File: src/rtl/freq_gen_pkg.sv
// freq_pkg: shared state encoding and default widths for the freq_gen NCO square-wave generator.
package freq_pkg;
    localparam int ACC_W_DEF = 32;
    localparam int CNT_W_DEF = 40;
    localparam logic [ACC_W_DEF-1:0] HALF_WORD = {2'b01, {(ACC_W_DEF-2){1'b0}}};
    typedef enum logic [1:0] {IDLE, RUN, FINISH} state_t;
endpackage

File: src/rtl/freq_gen_if.sv
// freq_gen_if: control and status bundle of freq_gen; FREQ_GEN_GATE_EN adds the period gate.
interface freq_gen_if import freq_pkg::*; #(
    parameter int ACC_W = ACC_W_DEF,
    parameter int CNT_W = CNT_W_DEF
);
    logic [ACC_W-1:0] freq_word;
    logic             load;
    logic [CNT_W-1:0] burst_len;
    logic             start;
    logic             stop;
    logic             signal_out;
    logic             busy;
    logic             done;
    logic [CNT_W-1:0] edge_count;
`ifdef FREQ_GEN_GATE_EN
    logic             period;
`endif
    modport master (
        output freq_word, load, burst_len, start, stop,
        input  signal_out, busy, done, edge_count
`ifdef FREQ_GEN_GATE_EN
        , input period
`endif
    );
    modport slave (
        input  freq_word, load, burst_len, start, stop,
        output signal_out, busy, done, edge_count
`ifdef FREQ_GEN_GATE_EN
        , output period
`endif
    );
endinterface

File: src/rtl/freq_gen_nco.sv
// freq_gen_nco: phase accumulator with shadow/active frequency word swapped only on accumulator wrap.
module freq_gen_nco import freq_pkg::*; #(
    parameter int ACC_W = ACC_W_DEF
) (
    input  logic             clk,
    input  logic             reset,
    input  logic             en,
    input  logic             clr,
    input  logic             load,
    input  logic [ACC_W-1:0] freq_word,
    output logic             msb,
    output logic             rise
);
    logic [ACC_W-1:0] acc, shadow_word, active_word, sum;
    logic             carry;
    assign {carry, sum} = {1'b0, acc} + {1'b0, active_word};
    assign msb  = acc[ACC_W-1];
    assign rise = en && !acc[ACC_W-1] && sum[ACC_W-1];
    // swapping the word only on wrap keeps every period whole, so no runt pulses
    always_ff @(posedge clk) begin
        if (reset) begin
            acc         <= '0;
            shadow_word <= '0;
            active_word <= '0;
        end else begin
            shadow_word <= load ? freq_word : shadow_word;
            acc         <= clr ? '0 : en ? sum : acc;
            active_word <= (clr || (en && carry)) ? shadow_word : active_word;
        end
    end
endmodule

File: src/rtl/freq_gen.sv
// freq_gen: NCO square-wave generator with continuous/burst modes; FREQ_GEN_GATE_EN adds a period gate output.
module freq_gen import freq_pkg::*; #(
    parameter int ACC_W = ACC_W_DEF,
    parameter int CNT_W = CNT_W_DEF
) (
    input logic       clk,
    input logic       reset,
    freq_gen_if.slave bus
);
    state_t           state, state_nx;
    logic             msb, rise, en, clr, burst_hit, done;
    logic [CNT_W-1:0] edge_count, burst_target, edge_inc;

    freq_gen_nco #(.ACC_W(ACC_W)) u_nco (
        .clk(clk), .reset(reset), .en(en), .clr(clr),
        .load(bus.load), .freq_word(bus.freq_word), .msb(msb), .rise(rise)
    );

    assign edge_inc  = &edge_count ? edge_count : edge_count + 1'b1;
    assign burst_hit = rise && burst_target != '0 && edge_inc == burst_target;

    always_ff @(posedge clk) state <= reset ? IDLE : state_nx;

    always_comb begin
        state_nx = bus.start                          ? RUN    :
                   state == RUN && (bus.stop || burst_hit) ? FINISH :
                   state == FINISH && !msb            ? IDLE   : state;
    end

    // FINISH only advances the accumulator while high, so it can never produce a rising edge
    always_comb begin
        en  = !bus.start && (state == RUN || (state == FINISH && msb));
        clr = bus.start || state == IDLE || (state == FINISH && !msb);
    end

    always_ff @(posedge clk) begin
        if (reset || bus.start) begin
            edge_count   <= '0;
            burst_target <= reset ? '0 : bus.burst_len;
            done         <= 1'b0;
        end else begin
            edge_count   <= rise ? edge_inc : edge_count;
            done         <= state == FINISH && !msb;
        end
    end

    assign bus.signal_out = msb;
    assign bus.busy       = state != IDLE;
    assign bus.done       = done;
    assign bus.edge_count = edge_count;

`ifdef FREQ_GEN_GATE_EN
    logic period;
    // cleared during the first FINISH cycle so the gate still covers the burst's last edge
    always_ff @(posedge clk) period <= (reset || bus.start || state == FINISH) ? 1'b0 : rise ? 1'b1 : period;
    assign bus.period = period;
`endif
endmodule

File: src/flat_wrapper.sv
// flat-port wrapper written by rule: the top's interface ports become plain ports
module freq_gen_flat import freq_pkg::*;
#(
    parameter int ACC_W = ACC_W_DEF,
    parameter int CNT_W = CNT_W_DEF
)
  (clk, reset, bus_freq_word, bus_load, bus_burst_len, bus_start, bus_stop, bus_signal_out, bus_busy, bus_done, bus_edge_count);
  freq_gen_if #(.ACC_W(ACC_W), .CNT_W(CNT_W)) bus_i ();
  input logic clk;
  input logic reset;
  input wire logic [$bits(bus_i.freq_word)-1:0] bus_freq_word;
  input wire logic [$bits(bus_i.load)-1:0] bus_load;
  input wire logic [$bits(bus_i.burst_len)-1:0] bus_burst_len;
  input wire logic [$bits(bus_i.start)-1:0] bus_start;
  input wire logic [$bits(bus_i.stop)-1:0] bus_stop;
  output wire logic [$bits(bus_i.signal_out)-1:0] bus_signal_out;
  output wire logic [$bits(bus_i.busy)-1:0] bus_busy;
  output wire logic [$bits(bus_i.done)-1:0] bus_done;
  output wire logic [$bits(bus_i.edge_count)-1:0] bus_edge_count;
  assign bus_i.freq_word = bus_freq_word;
  assign bus_i.load = bus_load;
  assign bus_i.burst_len = bus_burst_len;
  assign bus_i.start = bus_start;
  assign bus_i.stop = bus_stop;
  assign bus_signal_out = bus_i.signal_out;
  assign bus_busy = bus_i.busy;
  assign bus_done = bus_i.done;
  assign bus_edge_count = bus_i.edge_count;
  freq_gen #(.ACC_W(ACC_W), .CNT_W(CNT_W)) u_core (.clk(clk), .reset(reset), .bus(bus_i));
endmodule
File: config.mk
export PLATFORM = asap7
export DESIGN_NAME = freq_gen_flat
export DESIGN_NICKNAME = d
export VERILOG_FILES = /design/src/rtl/freq_gen_pkg.sv /design/src/rtl/freq_gen_if.sv /design/src/rtl/freq_gen_nco.sv /design/src/rtl/freq_gen.sv /design/src/flat_wrapper.sv
export SDC_FILE = /design/constraint.sdc
export NUM_CORES = 1
export LEC_CHECK = 0
export BUFFER_PORTS_ARGS = -buffer_cell BUFx2_ASAP7_75t_R
export CAP_MARGIN = 10
export CORE_MARGIN = 1.2
export CORE_UTILIZATION = 54
export CORNER = TC
export DETAILED_ROUTE_END_ITERATION = 16
export GPL_TIMING_DRIVEN = 0
export PLACE_DENSITY = 0.88
export SYNTH_ARGS = -nofsm -noshare
export SYNTH_HDL_FRONTEND = slang
export SYNTH_SLANG_ARGS = --single-unit
File: constraint.sdc
# times in ps, capacitances in fF
create_clock -name clk -period 500 [get_ports clk]
set_input_delay 25 -clock clk [delete_from_list [all_inputs] [get_ports clk]]
set_output_delay 25 -clock clk [all_outputs]
set_load 2 [all_outputs]
[Word-level counts from Yosys, hierarchy flattened]
Index checks and enable logic that the tools add are counted.
Storage, ports and cells
  register bits after elaboration: 179
  output and inout bits: 43
  input bits: 77
Operators by class
  equality and inequality tests: 3
  add/sub/neg operators: 2
  reductions and logical operators: 25
  multiplexer cells: 4
Operator list (number)
  $add 40x1->40 const B: 1
  $eq 40x40->1: 1
  $mux 40: 1
  $reduce_and 40->1: 1
  $reduce_bool 40->1: 1
  $add 32x32->33: 1
  $logic_and 1x1->1: 9
  $logic_or 1x1->1: 6
  $mux 2: 2
  $reduce_bool 2->1: 2
  $reduce_or 2->1: 2
  $reduce_bool 3->1: 1
  $eq 2x1->1 const B: 1
  $eq 2x2->1 const B: 1
  $logic_not 1->1: 2
  $logic_not 2->1: 1
  $mux 1: 1

[Longest topological paths before layout]
Gate-level depths: netlist of the first run.
  depth after elaboration: 12
  gate-level depth with buffers: 15

[Modules after synthesis]
Synthesis of the first run repeated with hierarchy kept, for this count alone.
Second synthesis, totals
  cell total of the unflattened synthesis: 1387
  area, all modules: 178.255 µm²
By module, submodules not included
  freq_gen_nco: instances 1, cells each 775, sequential area each 27.994 µm², area each 101.229 µm²
  freq_gen: instances 1, cells each 612, sequential area each 24.203 µm², area each 77.026 µm²

[Least setup slack after synthesis of the first run]
OpenSTA, ideal clock, no wires.
  path type: flip-flop to flip-flop
  from: register u_core.edge_count[2] (netlist: u_core.bus.edge_count[2])
  to: register u_core.state[1]
  data arrival time: 537.4 ps
  stages on the path, launching flop included: 14
  slack: -52.4 ps
  cells stage by stage: DFFHQNx1 OR5x1 BUFx3 OR5x1 BUFx6f OR3x2 OR3x1 XNOR2x2 OA222x2 AND5x1 AND5x2 AND5x2 AO31x2 AND2x4
Between the ends
  longest elaborated chain between the ends: 7
RTL lines
  from (decl): RTL line freq_gen.sv:12  | logic [CNT_W-1:0] edge_count, burst_target, edge_inc;
  from (signal assigned): RTL line freq_gen.sv:42  | edge_count <= rise ? edge_inc : edge_count;
  $add 40x1->40 / $reduce_and 40->1 (equally long branches): RTL line freq_gen.sv:19  | assign edge_inc = &edge_count ? edge_count : edge_count + 1'b1;
  $mux 40 (*): RTL line freq_gen.sv:19
  $eq 40x40->1 (*): RTL line freq_gen.sv:20  | assign burst_hit = rise && burst_target != '0 && edge_inc == burst_target;
  $logic_and 1x1->1 (*): RTL line freq_gen.sv:20
  $logic_or 1x1->1 (*): RTL line freq_gen.sv:26  | state == RUN && (bus.stop || burst_hit) ? FINISH :
  $logic_and 1x1->1 (*): RTL line freq_gen.sv:26
  $mux 2 / $reduce_bool 2->1 (equally long branches)
  to (signal assigned): RTL line freq_gen.sv:22  | always_ff @(posedge clk) state <= reset ? IDLE : state_nx;
  to (decl): RTL line freq_gen.sv:10  | state_t state, state_nx;
Every way passes the cells marked *; elsewhere a longest branch is shown, timed or not.
A chain may end at the register's enable or synchronous reset.

[Final worst setup path of the first run]
  from: register u_core.edge_count[1] (netlist: u_core.bus.edge_count[1])
  to: register u_core.state[1]
The elaborated chain is that of the path after synthesis.

==> results of run 1 <==
## worst max path at each step
stage                         startpoint              end  slack (ps)  depth (start not counted)
6_report        u_core.bus.edge_count[1]  u_core.state[1]         -19                         13
4_1_cts         u_core.bus.edge_count[0]  u_core.state[1]         -27                         14
3_3_place_gp    u_core.bus.edge_count[0]  u_core.state[1]         -66                         14
2_1_floorplan   u_core.bus.edge_count[0]  u_core.state[1]         -42                         14
5_1_grt        u_core.bus.edge_count[12]  u_core.state[1]         -22                         13
3_5_place_dp    u_core.bus.edge_count[0]  u_core.state[1]         -70                         14
## cell type report
cell class | instances | area [um2]
timing repair buffer | 342 | 25.4
clock inverter | 9 | 1.43
buffer | 71 | 5.69
tap | 124 | 3.62
multi-input combinational | 865 | 95.8
sequential | 179 | 52.2
fill | 1166 | 89.9
clock buffer | 23 | 5.99
inverter | 107 | 4.68
## state kept, by name, indices dropped and copies added, names as in the netlist
register / cells
u_core.bus.edge_count: 40
u_core.state: 2
u_core.u_nco.acc: 32
u_core.u_nco.active_word: 32
u_core.burst_target: 40
u_core.bus.done: 1
u_core.u_nco.shadow_word: 32
## cell usage after synthesis, types with 14 or more instances
cell,number,area share (%)
OA211x2,140,10
XNOR2x2,65,6.6
OR3x1,85,4.7
AO21x1,29,1.6
AND3x1,44,2.4
OR2x2,50,2.8
XOR2x2,32,3.2
INVx1,107,3.0
NAND2x1,149,8.3
OA21x2,37,2.4
MAJx2,28,2.3
AOI21x1,14,1.0
AND2x2,27,1.5
NOR2x1,16,0.89
DFFHQNx1,179,33
BUFx2,70,3.2
OAI21x1,54,4.0
## report_power, final
part / internal, mW / leakage, nW / total, mW / switching, mW
registers: 0.443 / 40.1 / 0.469 / 0.0255
clock network: 0.271 / 10.6 / 0.456 / 0.185
logic: 0.0896 / 138 / 0.160 / 0.0701
## cell families (layout without fill, tap and decap cells)
group                      Yosys count  count (layout)  share of synthesized area [%]
DFF                                179             179                           33.0
buffers and inverters              180             552                           6.43
adders and majority gates           29              29                           2.45
AOI/OAI and AO/OA                  312             312                           23.3
xor gates and xnor gates            98              98                           9.96
and+or+nand+nor                    426             426                           24.8
## per-layer routing
layer,global-route usage (%),up-vias
M2,26.3,7106
M3,27.6,1075
M6,0,0
M1,-,4995
M7,0,-
M4,2.99,134
M5,2.42,2
## timing repair
item                                   CTS  global route
setup endpoints to repair               22            55
resized for setup                        8            19
endpoints found under the hold margin   80            33
setup buffers                           15            16
pin swaps                               11            13
hold buffers                           160            33
## stage by stage
step | cell area (um2) | hold WS (ps) | TNS (ps) | util (%) | setup WS [ps]
2_1_floorplan | 158 | 35.2 | -65.8 | - | -42.5
3_3_place_gp | 170 | 60.4 | -452 | 59.8 | -66.4
3_5_place_dp | 170 | 60.5 | -514 | 59.8 | -70.4
4_1_cts | 191 | 0.00447 | -36.1 | 67.0 | -26.8
5_1_grt | 195 | -0.315 | -42.7 | 68.4 | -22.0
6_report | 195 | 2.84 | -20.3 | 68.4 | -19.0
## worst max-delay path: stages (launching register included)
cell,delay [ps]
DFFHQNx1,57
OR5x1,55
OR5x1,54
BUFx6f,24
OR3x2,40
OR3x2,44
BUFx3,23
AO21x1,25
AOI22x1,16
AND5x1,44
AND5x2,42
AND5x2,36
AO31x2,24
AND2x4,18
==> reports/metrics.cfg, run 1 <==
[worst_setup_path]
criticalPathCategory=reg2reg
cp-end-kind=flip-flop
required_ps=574
reg2reg_to=u_core.state[1]
timing.rr.start=u_core.bus.edge_count[1]
arrival_ps=593
timing.reg2reg.setup_slack_ps=-19
cp_max_fo=6
cp-start-kind=flip-flop
rr_worst_depth=13

[grt]
track_usage_pct=12.3
grt_pass1_vias=12031
grt_first_pass_wirelength_um=6130
grt_remaining_overflow=0
grt_max_degree=18

[sta]
hold_viol_final=0
min_period_ps=519
setup_viol=2
clock_skew_ps=7.11
worst_slack_ps=-19.0
worstMarginPinSlew_ps=83.9
maxSlewViolCount=0
rsz0062_at_grt=true
relSlewSlack_pct=73.8
fmax_mhz=1930
finalCritPeriodShare_pct=104

[drt]
drt-initial-drc-count=320
dr_wl_m3_um=2160
firstDrtPassIters=4
wirelength_m2_um=1340
ant_nets=0
drt_wl_total_um=4080
drt-wirelength-per-cell_um=2.37
via_per_inst=7.74
drc=0
wl_m4_um=471
dr_total_vias=13312

[clock_network]
clk_path_buf_depth=2
cts_sinks=179
numCtsBuffers=17
worst_skew_pair.late_latency_ps=90
htree_levels=4
clock-root-buffer=BUFx4
cts_tree=built
clk_pin_slew_ps=21

[worst_hold_path]
holdCritStartpoint=bus_burst_len[29]
hold_path_class=in2reg
min_path_cells=4
hold_end=u_core.burst_target[29]

[layout]
drive_above_1_share_pct=53.1
synthToLayoutAreaGrowth_pct=23.3
mostFrequentLayoutCells=BUFx2, DFFHQNx1, NAND2x1
layout_commonest_cell=BUFx2
nets=1661
final_cells=1720
antenna_cells=0

[die]
initial_utilization_pct=55.5
die_w_um=19.5
die_area_um2=380
rows=62
die-height_um=19.5
core_area_um2=285
io_pins=120

[logic_synthesis]
syn_avg_cell_area_um2=0.129
seq_area_frac_synth_pct=33.0
syn-cell-area_um2=158
ys_ff_latch=179
yosys_most_used_dff=DFFHQNx1
synth_cell_types=43
async_flop_share_pct=0
syn_nets=1302
yosys_warnings=1
synth_cells=1224

[pwr]
totalPowerFinal_mw=1.08
power_density_nw_per_um2=5570
power_leakage_nw=189
peakVddDrop_mv=3.83

[place]
dp_hpwl_um=2710
dp_cells=1466
io_buffers=118
gp_congestion=0.608

[outcome]
violations=setup timing
run_status=finished with violations

[run]
drv_cap=0

Power figures use the tool's default switching activity.
==> run 2, diff against run 1 <==
--- a/config.mk
+++ b/config.mk
@@ -7,12 +7,13 @@
 export LEC_CHECK = 0
 export BUFFER_PORTS_ARGS = -buffer_cell BUFx2_ASAP7_75t_R
 export CAP_MARGIN = 10
+export CORE_ASPECT_RATIO = 0.7
 export CORE_MARGIN = 1.2
-export CORE_UTILIZATION = 54
+export CORE_UTILIZATION = 45
 export CORNER = TC
 export DETAILED_ROUTE_END_ITERATION = 16
 export GPL_TIMING_DRIVEN = 0
-export PLACE_DENSITY = 0.88
+export PLACE_DENSITY = 0.78
 export SYNTH_ARGS = -nofsm -noshare
 export SYNTH_HDL_FRONTEND = slang
 export SYNTH_SLANG_ARGS = --single-unit
==> run 2 against run 1 <==
The flow still finishes with violations (setup timing). First-iteration DRC count up 2.8%. Worst setup slack improved by 7.6 ps. Core utilization fell by 13 points.
==> reports/metrics.cfg, run 2 (synthesis gave the netlist of run 1 again) <==
[die]
die-height_um=18.1
io_pins=120
die_w_um=24.8
core_area_um2=343
rows=57
die_area_um2=448
initial_utilization_pct=46.0

[outcome]
run_status=finished with violations
violations=setup timing

[layout]
layout_commonest_cell=BUFx2
final_cells=1658
mostFrequentLayoutCells=BUFx2, DFFHQNx1, NAND2x1
finish.utilization_pct=55.7
drive_above_1_share_pct=51.7
nets=1609
antenna_cells=0
reg_top3=u_core.burst_target (40), u_core.bus.edge_count (40)
synthToLayoutAreaGrowth_pct=21.1

[sta]
fmax_mhz=1960
worst_slack_ps=-11.4
hold_viol_final=0
worstMarginPinSlew_ps=91.2
min_period_ps=511
tns_ps=-11.4
clock_skew_ps=7.48
relSlewSlack_pct=71.5
rsz0062_at_grt=true
maxSlewViolCount=0
setup_viol=1
finalCritPeriodShare_pct=102

[worst_setup_path]
rr_worst_depth=12
worstPathCellList=OR3x1 -> OR5x1 -> BUFx2 -> OR3x2 -> OR3x2 -> XNOR2x2 -> OA222x2 -> AND5x1 -> AND5x2 -> AND5x2 -> AO31x2 -> AND2x4
critPathMaxStageDelay_ps=62
reg2reg_to=u_core.state[1]
criticalPathCategory=reg2reg
crit_start=u_core.bus.edge_count[13]
crit_family=simple AND/OR/NAND/NOR gates
timing.reg2reg.setup_slack_ps=-11
worst_path_max_delay_cell=DFFHQNx1
arrival_ps=577
cp_max_fo=8
cp-start-kind=flip-flop
cp-end-kind=flip-flop
cp.depth=12
critPathBufInv=1
cp-endpoint=u_core.state[1]
timing.rr.start=u_core.bus.edge_count[13]
required_ps=565

[clock_network]
clk_path_buf_depth=2
clock-root-buffer=BUFx8
cts_sinks=179
clk_pin_slew_ps=15
htree_levels=4
cts_tree=built
numCtsBuffers=17
worst_skew_pair.late_latency_ps=81

[grt]
track_usage_pct=10.2
grt_max_degree=17
grt_pass1_vias=11525
grt_first_pass_wirelength_um=5880
grt_remaining_overflow=0

[drt]
drt_wl_total_um=3820
drt-wirelength-per-cell_um=2.31
via_per_inst=7.69
dr_total_vias=12743
firstDrtPassIters=4
ant_nets=0
drc=0
drt-initial-drc-count=329

[place]
dp_hpwl_um=2920
io_buffers=118
dp_cells=1456
gp_congestion=0.590

[pwr]
power_leakage_nw=186
power_switching_mw=0.283
comb_power_share_pct=13.5
clock_power_share_pct=44.1
swShare_pct=25.5
seqPwrFrac_pct=42.5
totalPowerFinal_mw=1.11
power.internal_mw=0.827
peakVddDrop_mv=3.25
power_density_nw_per_um2=5810

[worst_hold_path]
hold_path_class=in2reg

[run]
drv_cap=0

-- run 2: cell count changes in the layout (fill, tap and decap cells not counted), sizes merged --
| cell | before | now |
|---|---|---|
| BUF | 436 | 384 |
-- run 2: metrics by stage --
step / hold WS [ps] / instance area, um2 / setup slack [ps]
3_3_place_gp: 60.4 / 170 / -72.7
4_1_cts: 3.61 / 190 / -30.0
2_1_floorplan: 35.2 / 158 / -42.5
5_1_grt: 5.78 / 191 / -20.9
6_report: 6.95 / 191 / -11.4
3_5_place_dp: 60.5 / 170 / -74.8
-- run 2: power groups by stage --
stage / clock network [mW] / logic (mW) / registers (mW)
5_1_grt: 0.503 / 0.156 / 0.472
2_1_floorplan: 0 / 0.104 / 0.480
3_5_place_dp: 0 / 0.128 / 0.484
4_1_cts: 0.491 / 0.148 / 0.472
3_3_place_gp: 0 / 0.126 / 0.483
6_report: 0.489 / 0.150 / 0.472
-- run 2: cell type report --
class	count	area (um2)
Fill cell	1658	152
Multi-Input combinational cell	865	95.9
Sequential cell	179	52.2
Timing Repair Buffer	290	21.5
Clock buffer	23	6.74
Buffer	71	5.58
Inverter	107	4.68
Tap cell	114	3.32
Clock inverter	9	1.36
-- run 2: worst min-delay path by stage --
stage / start / end / cells past startpoint
after floorplan: reset / u_core.state[0] / 2
final: bus_start / u_core.bus.edge_count[16] / 3
after detailed placement: bus_freq_word[4] / u_core.u_nco.shadow_word[4] / 2
after global placement: bus_freq_word[5] / u_core.u_nco.shadow_word[5] / 2
after global routing: bus_start / u_core.bus.edge_count[16] / 3
after CTS: bus_freq_word[4] / u_core.u_nco.shadow_word[4] / 4
-- run 2: timing repair --
action | in CTS | in global routing
hold endpoints to repair | 76 | 0
hold buffers | 147 | 0
setup buffers | 16 | 9
pin swaps | 9 | 10
endpoints found under the setup margin | 39 | 48
gates resized for setup | 9 | 17
-- run 2: worst reg2reg max path: stages, from the launching register on --
cell and delay [ps]:
DFFHQNx1 62, OR3x1 45, OR5x1 49, BUFx2 32
OR3x2 43, OR3x2 43, XNOR2x2 34, OA222x2 34
AND5x1 42, AND5x2 34, AND5x2 36, AO31x2 24
AND2x4 18
-- run 2: layer usage --
layer,GRT usage [%],routed length [um],vias to the layer above
M1,-,-,4892
M2,25.4,1560,6821
M7,0,0,-
M3,18.8,1690,898
M4,3.65,481,132
M6,0,0,0
M5,1.87,97,0
==> run 3, diff against run 2 <==
--- a/config.mk
+++ b/config.mk
@@ -14,6 +14,7 @@
 export DETAILED_ROUTE_END_ITERATION = 16
 export GPL_TIMING_DRIVEN = 0
 export PLACE_DENSITY = 0.78
+export REMOVE_ABC_BUFFERS = 1
 export SYNTH_ARGS = -nofsm -noshare
 export SYNTH_HDL_FRONTEND = slang
 export SYNTH_SLANG_ARGS = --single-unit
==> run 3 against run 2 <==
The run still ends with setup timing unresolved. Critical path depth is 1 lower. Sequential share of layout area hardly changed. Final cell count is 3.0% lower. Clock power is 1% higher. Sequential power hardly changed. Total power is 0.54% higher. Combinational power hardly changed. Register-to-register slack worse by 13 ps. Worst setup slack worse by 13 ps. Non-clock buffer count is 53 lower. Largest cell class unchanged.
==> reports/metrics.cfg, run 3 (synthesis gave the netlist of run 1 again) <==
[place]
gp_congestion=0.572
dp_hpwl_um=2540
dp_cells=1393
io_buffers=119

[clock_network]
htree_levels=4
clock-root-buffer=BUFx8
numCtsBuffers=17
cts_tree=built
worst_skew_pair.late_latency_ps=82
cts_sinks=179
clk_path_buf_depth=2
clk_pin_slew_ps=17

[die]
initial_utilization_pct=46.0
core_area_um2=343
die-height_um=18.1
rows=57
io_pins=120
die_area_um2=448
die_w_um=24.8

[sta]
worst_slack_ps=-24.0
rsz0062_at_grt=true
maxSlewViolCount=0
clock_skew_ps=8.48
hold_viol_final=0
fmax_mhz=1910
tns_ps=-31.6
relSlewSlack_pct=26.3
setup_viol=2
min_period_ps=524
finalCritPeriodShare_pct=105
worstMarginPinSlew_ps=236
whs_ps=7.23

[outcome]
violations=setup timing
run_status=finished with violations

[run]
drv_cap=0

[pwr]
seqPwrFrac_pct=42.3
power_leakage_nw=187
power_switching_mw=0.290
totalPowerFinal_mw=1.12
swShare_pct=25.9
comb_power_share_pct=13.4
power.internal_mw=0.827
peakVddDrop_mv=2.61
power_density_nw_per_um2=5830
clock_power_share_pct=44.3

[layout]
antenna_cells=0
drive_above_1_share_pct=51.0
nets=1560
final_cells=1609
mostFrequentLayoutCells=BUFx2, DFFHQNx1, NAND2x1
synthToLayoutAreaGrowth_pct=21.3
layout_commonest_cell=BUFx2
reg_top3=u_core.burst_target (40), u_core.bus.edge_count (40)
finish.utilization_pct=55.8

[worst_setup_path]
crit_start=u_core.bus.edge_count[4]
required_ps=565
timing.rr.start=u_core.bus.edge_count[4]
arrival_ps=589
cp-start-kind=flip-flop
cp_max_fo=5
cp-end-kind=flip-flop
criticalPathCategory=reg2reg

[worst_hold_path]
hold_path_class=in2reg
holdCritStartpoint=bus_freq_word[11]

[drt]
wl_m4_um=410
wirelength_m2_um=1460
dr_wl_m3_um=1670
drt-wirelength-per-cell_um=2.27
drt_wl_total_um=3650
via_per_inst=7.83
drt-initial-drc-count=360
drc=0
ant_nets=0
dr_total_vias=12599
firstDrtPassIters=4

[grt]
grt_pass1_vias=11175
gr-max-usage-layer=M2
grt_first_pass_wirelength_um=5600
grt.m2_usage_pct=23.7
grt_max_degree=41
grt_remaining_overflow=0
grtUsagem4_pct=3.40
m3_usage_pct=18.2
track_usage_pct=9.69

[run 3: changes by cell type in the layout (fill, tap and decap cells not counted), sizes merged]
cell	delta
BUF	-54
CKINVDC	+4
INV	-3
AND2	+1
NOR2	+1
OR2	+1
XNOR2	+1
[run 3: area by class of cell]
cell class	instances	area, um2
fill	1589	152
multi-input combinational	869	97.0
sequential	179	52.3
timing repair buffer	308	25.4
clock buffer	22	6.58
inverter	107	4.72
tap	114	3.32
clock inverter	10	2.41
[run 3: worst paths after layout]
path | to | slack, ps | cells after the start
hold / removal | u_core.u_nco.shadow_word[11] | 7 | 4
setup / recovery | u_core.state[1] | -24 | 11
setup reg to reg | u_core.state[1] | -24 | 11
hold reg to reg | u_core.bus.edge_count[37] | 68 | 1
[run 3: critical path, cell delays in order, from the launching register on]
cell      delay (ps)
DFFHQNx1          56
OR5x2             61
OR5x2             74
OR3x2             47
OR3x2             44
OR4x2             48
OAI21x1           24
XNOR2x1           27
AND5x2            44
AND5x2            36
AO31x2            24
AND2x4            18
[run 3: layer usage]
layer | vias up | part of all wire (%)
M7 | - | 0
M2 | 6812 | 40
M6 | 0 | 0.027
M4 | 126 | 11
M1 | 4795 | -
M5 | 2 | 2.9
M3 | 864 | 46
[run 3: per-stage QoR]
step | setup slack, ps | instance area, um2
4_1_cts | -14.2 | 191
6_report | -24.0 | 192
2_1_floorplan | -104 | 153
3_3_place_gp | -169 | 165
5_1_grt | -27.8 | 192
3_5_place_dp | -169 | 167
[run 3: power by group through the flow]
| stage | registers [mW] | clock network [mW] | logic [mW] |
|---|---|---|---|
| final | 0.473 | 0.495 | 0.149 |
| after global routing | 0.474 | 0.511 | 0.156 |
| after CTS | 0.472 | 0.496 | 0.147 |
| after detailed placement | 0.485 | 0 | 0.126 |
| after global placement | 0.484 | 0 | 0.124 |
| after floorplan | 0.480 | 0 | 0.102 |
[run 3: timing repair]
action	CTS	global route
resized for setup	20	7
hold buffers	148	0
pin swaps	23	6
setup buffers	29	3
hold endpoints to repair	77	0
cloned	3	1
setup endpoints to repair	42	36
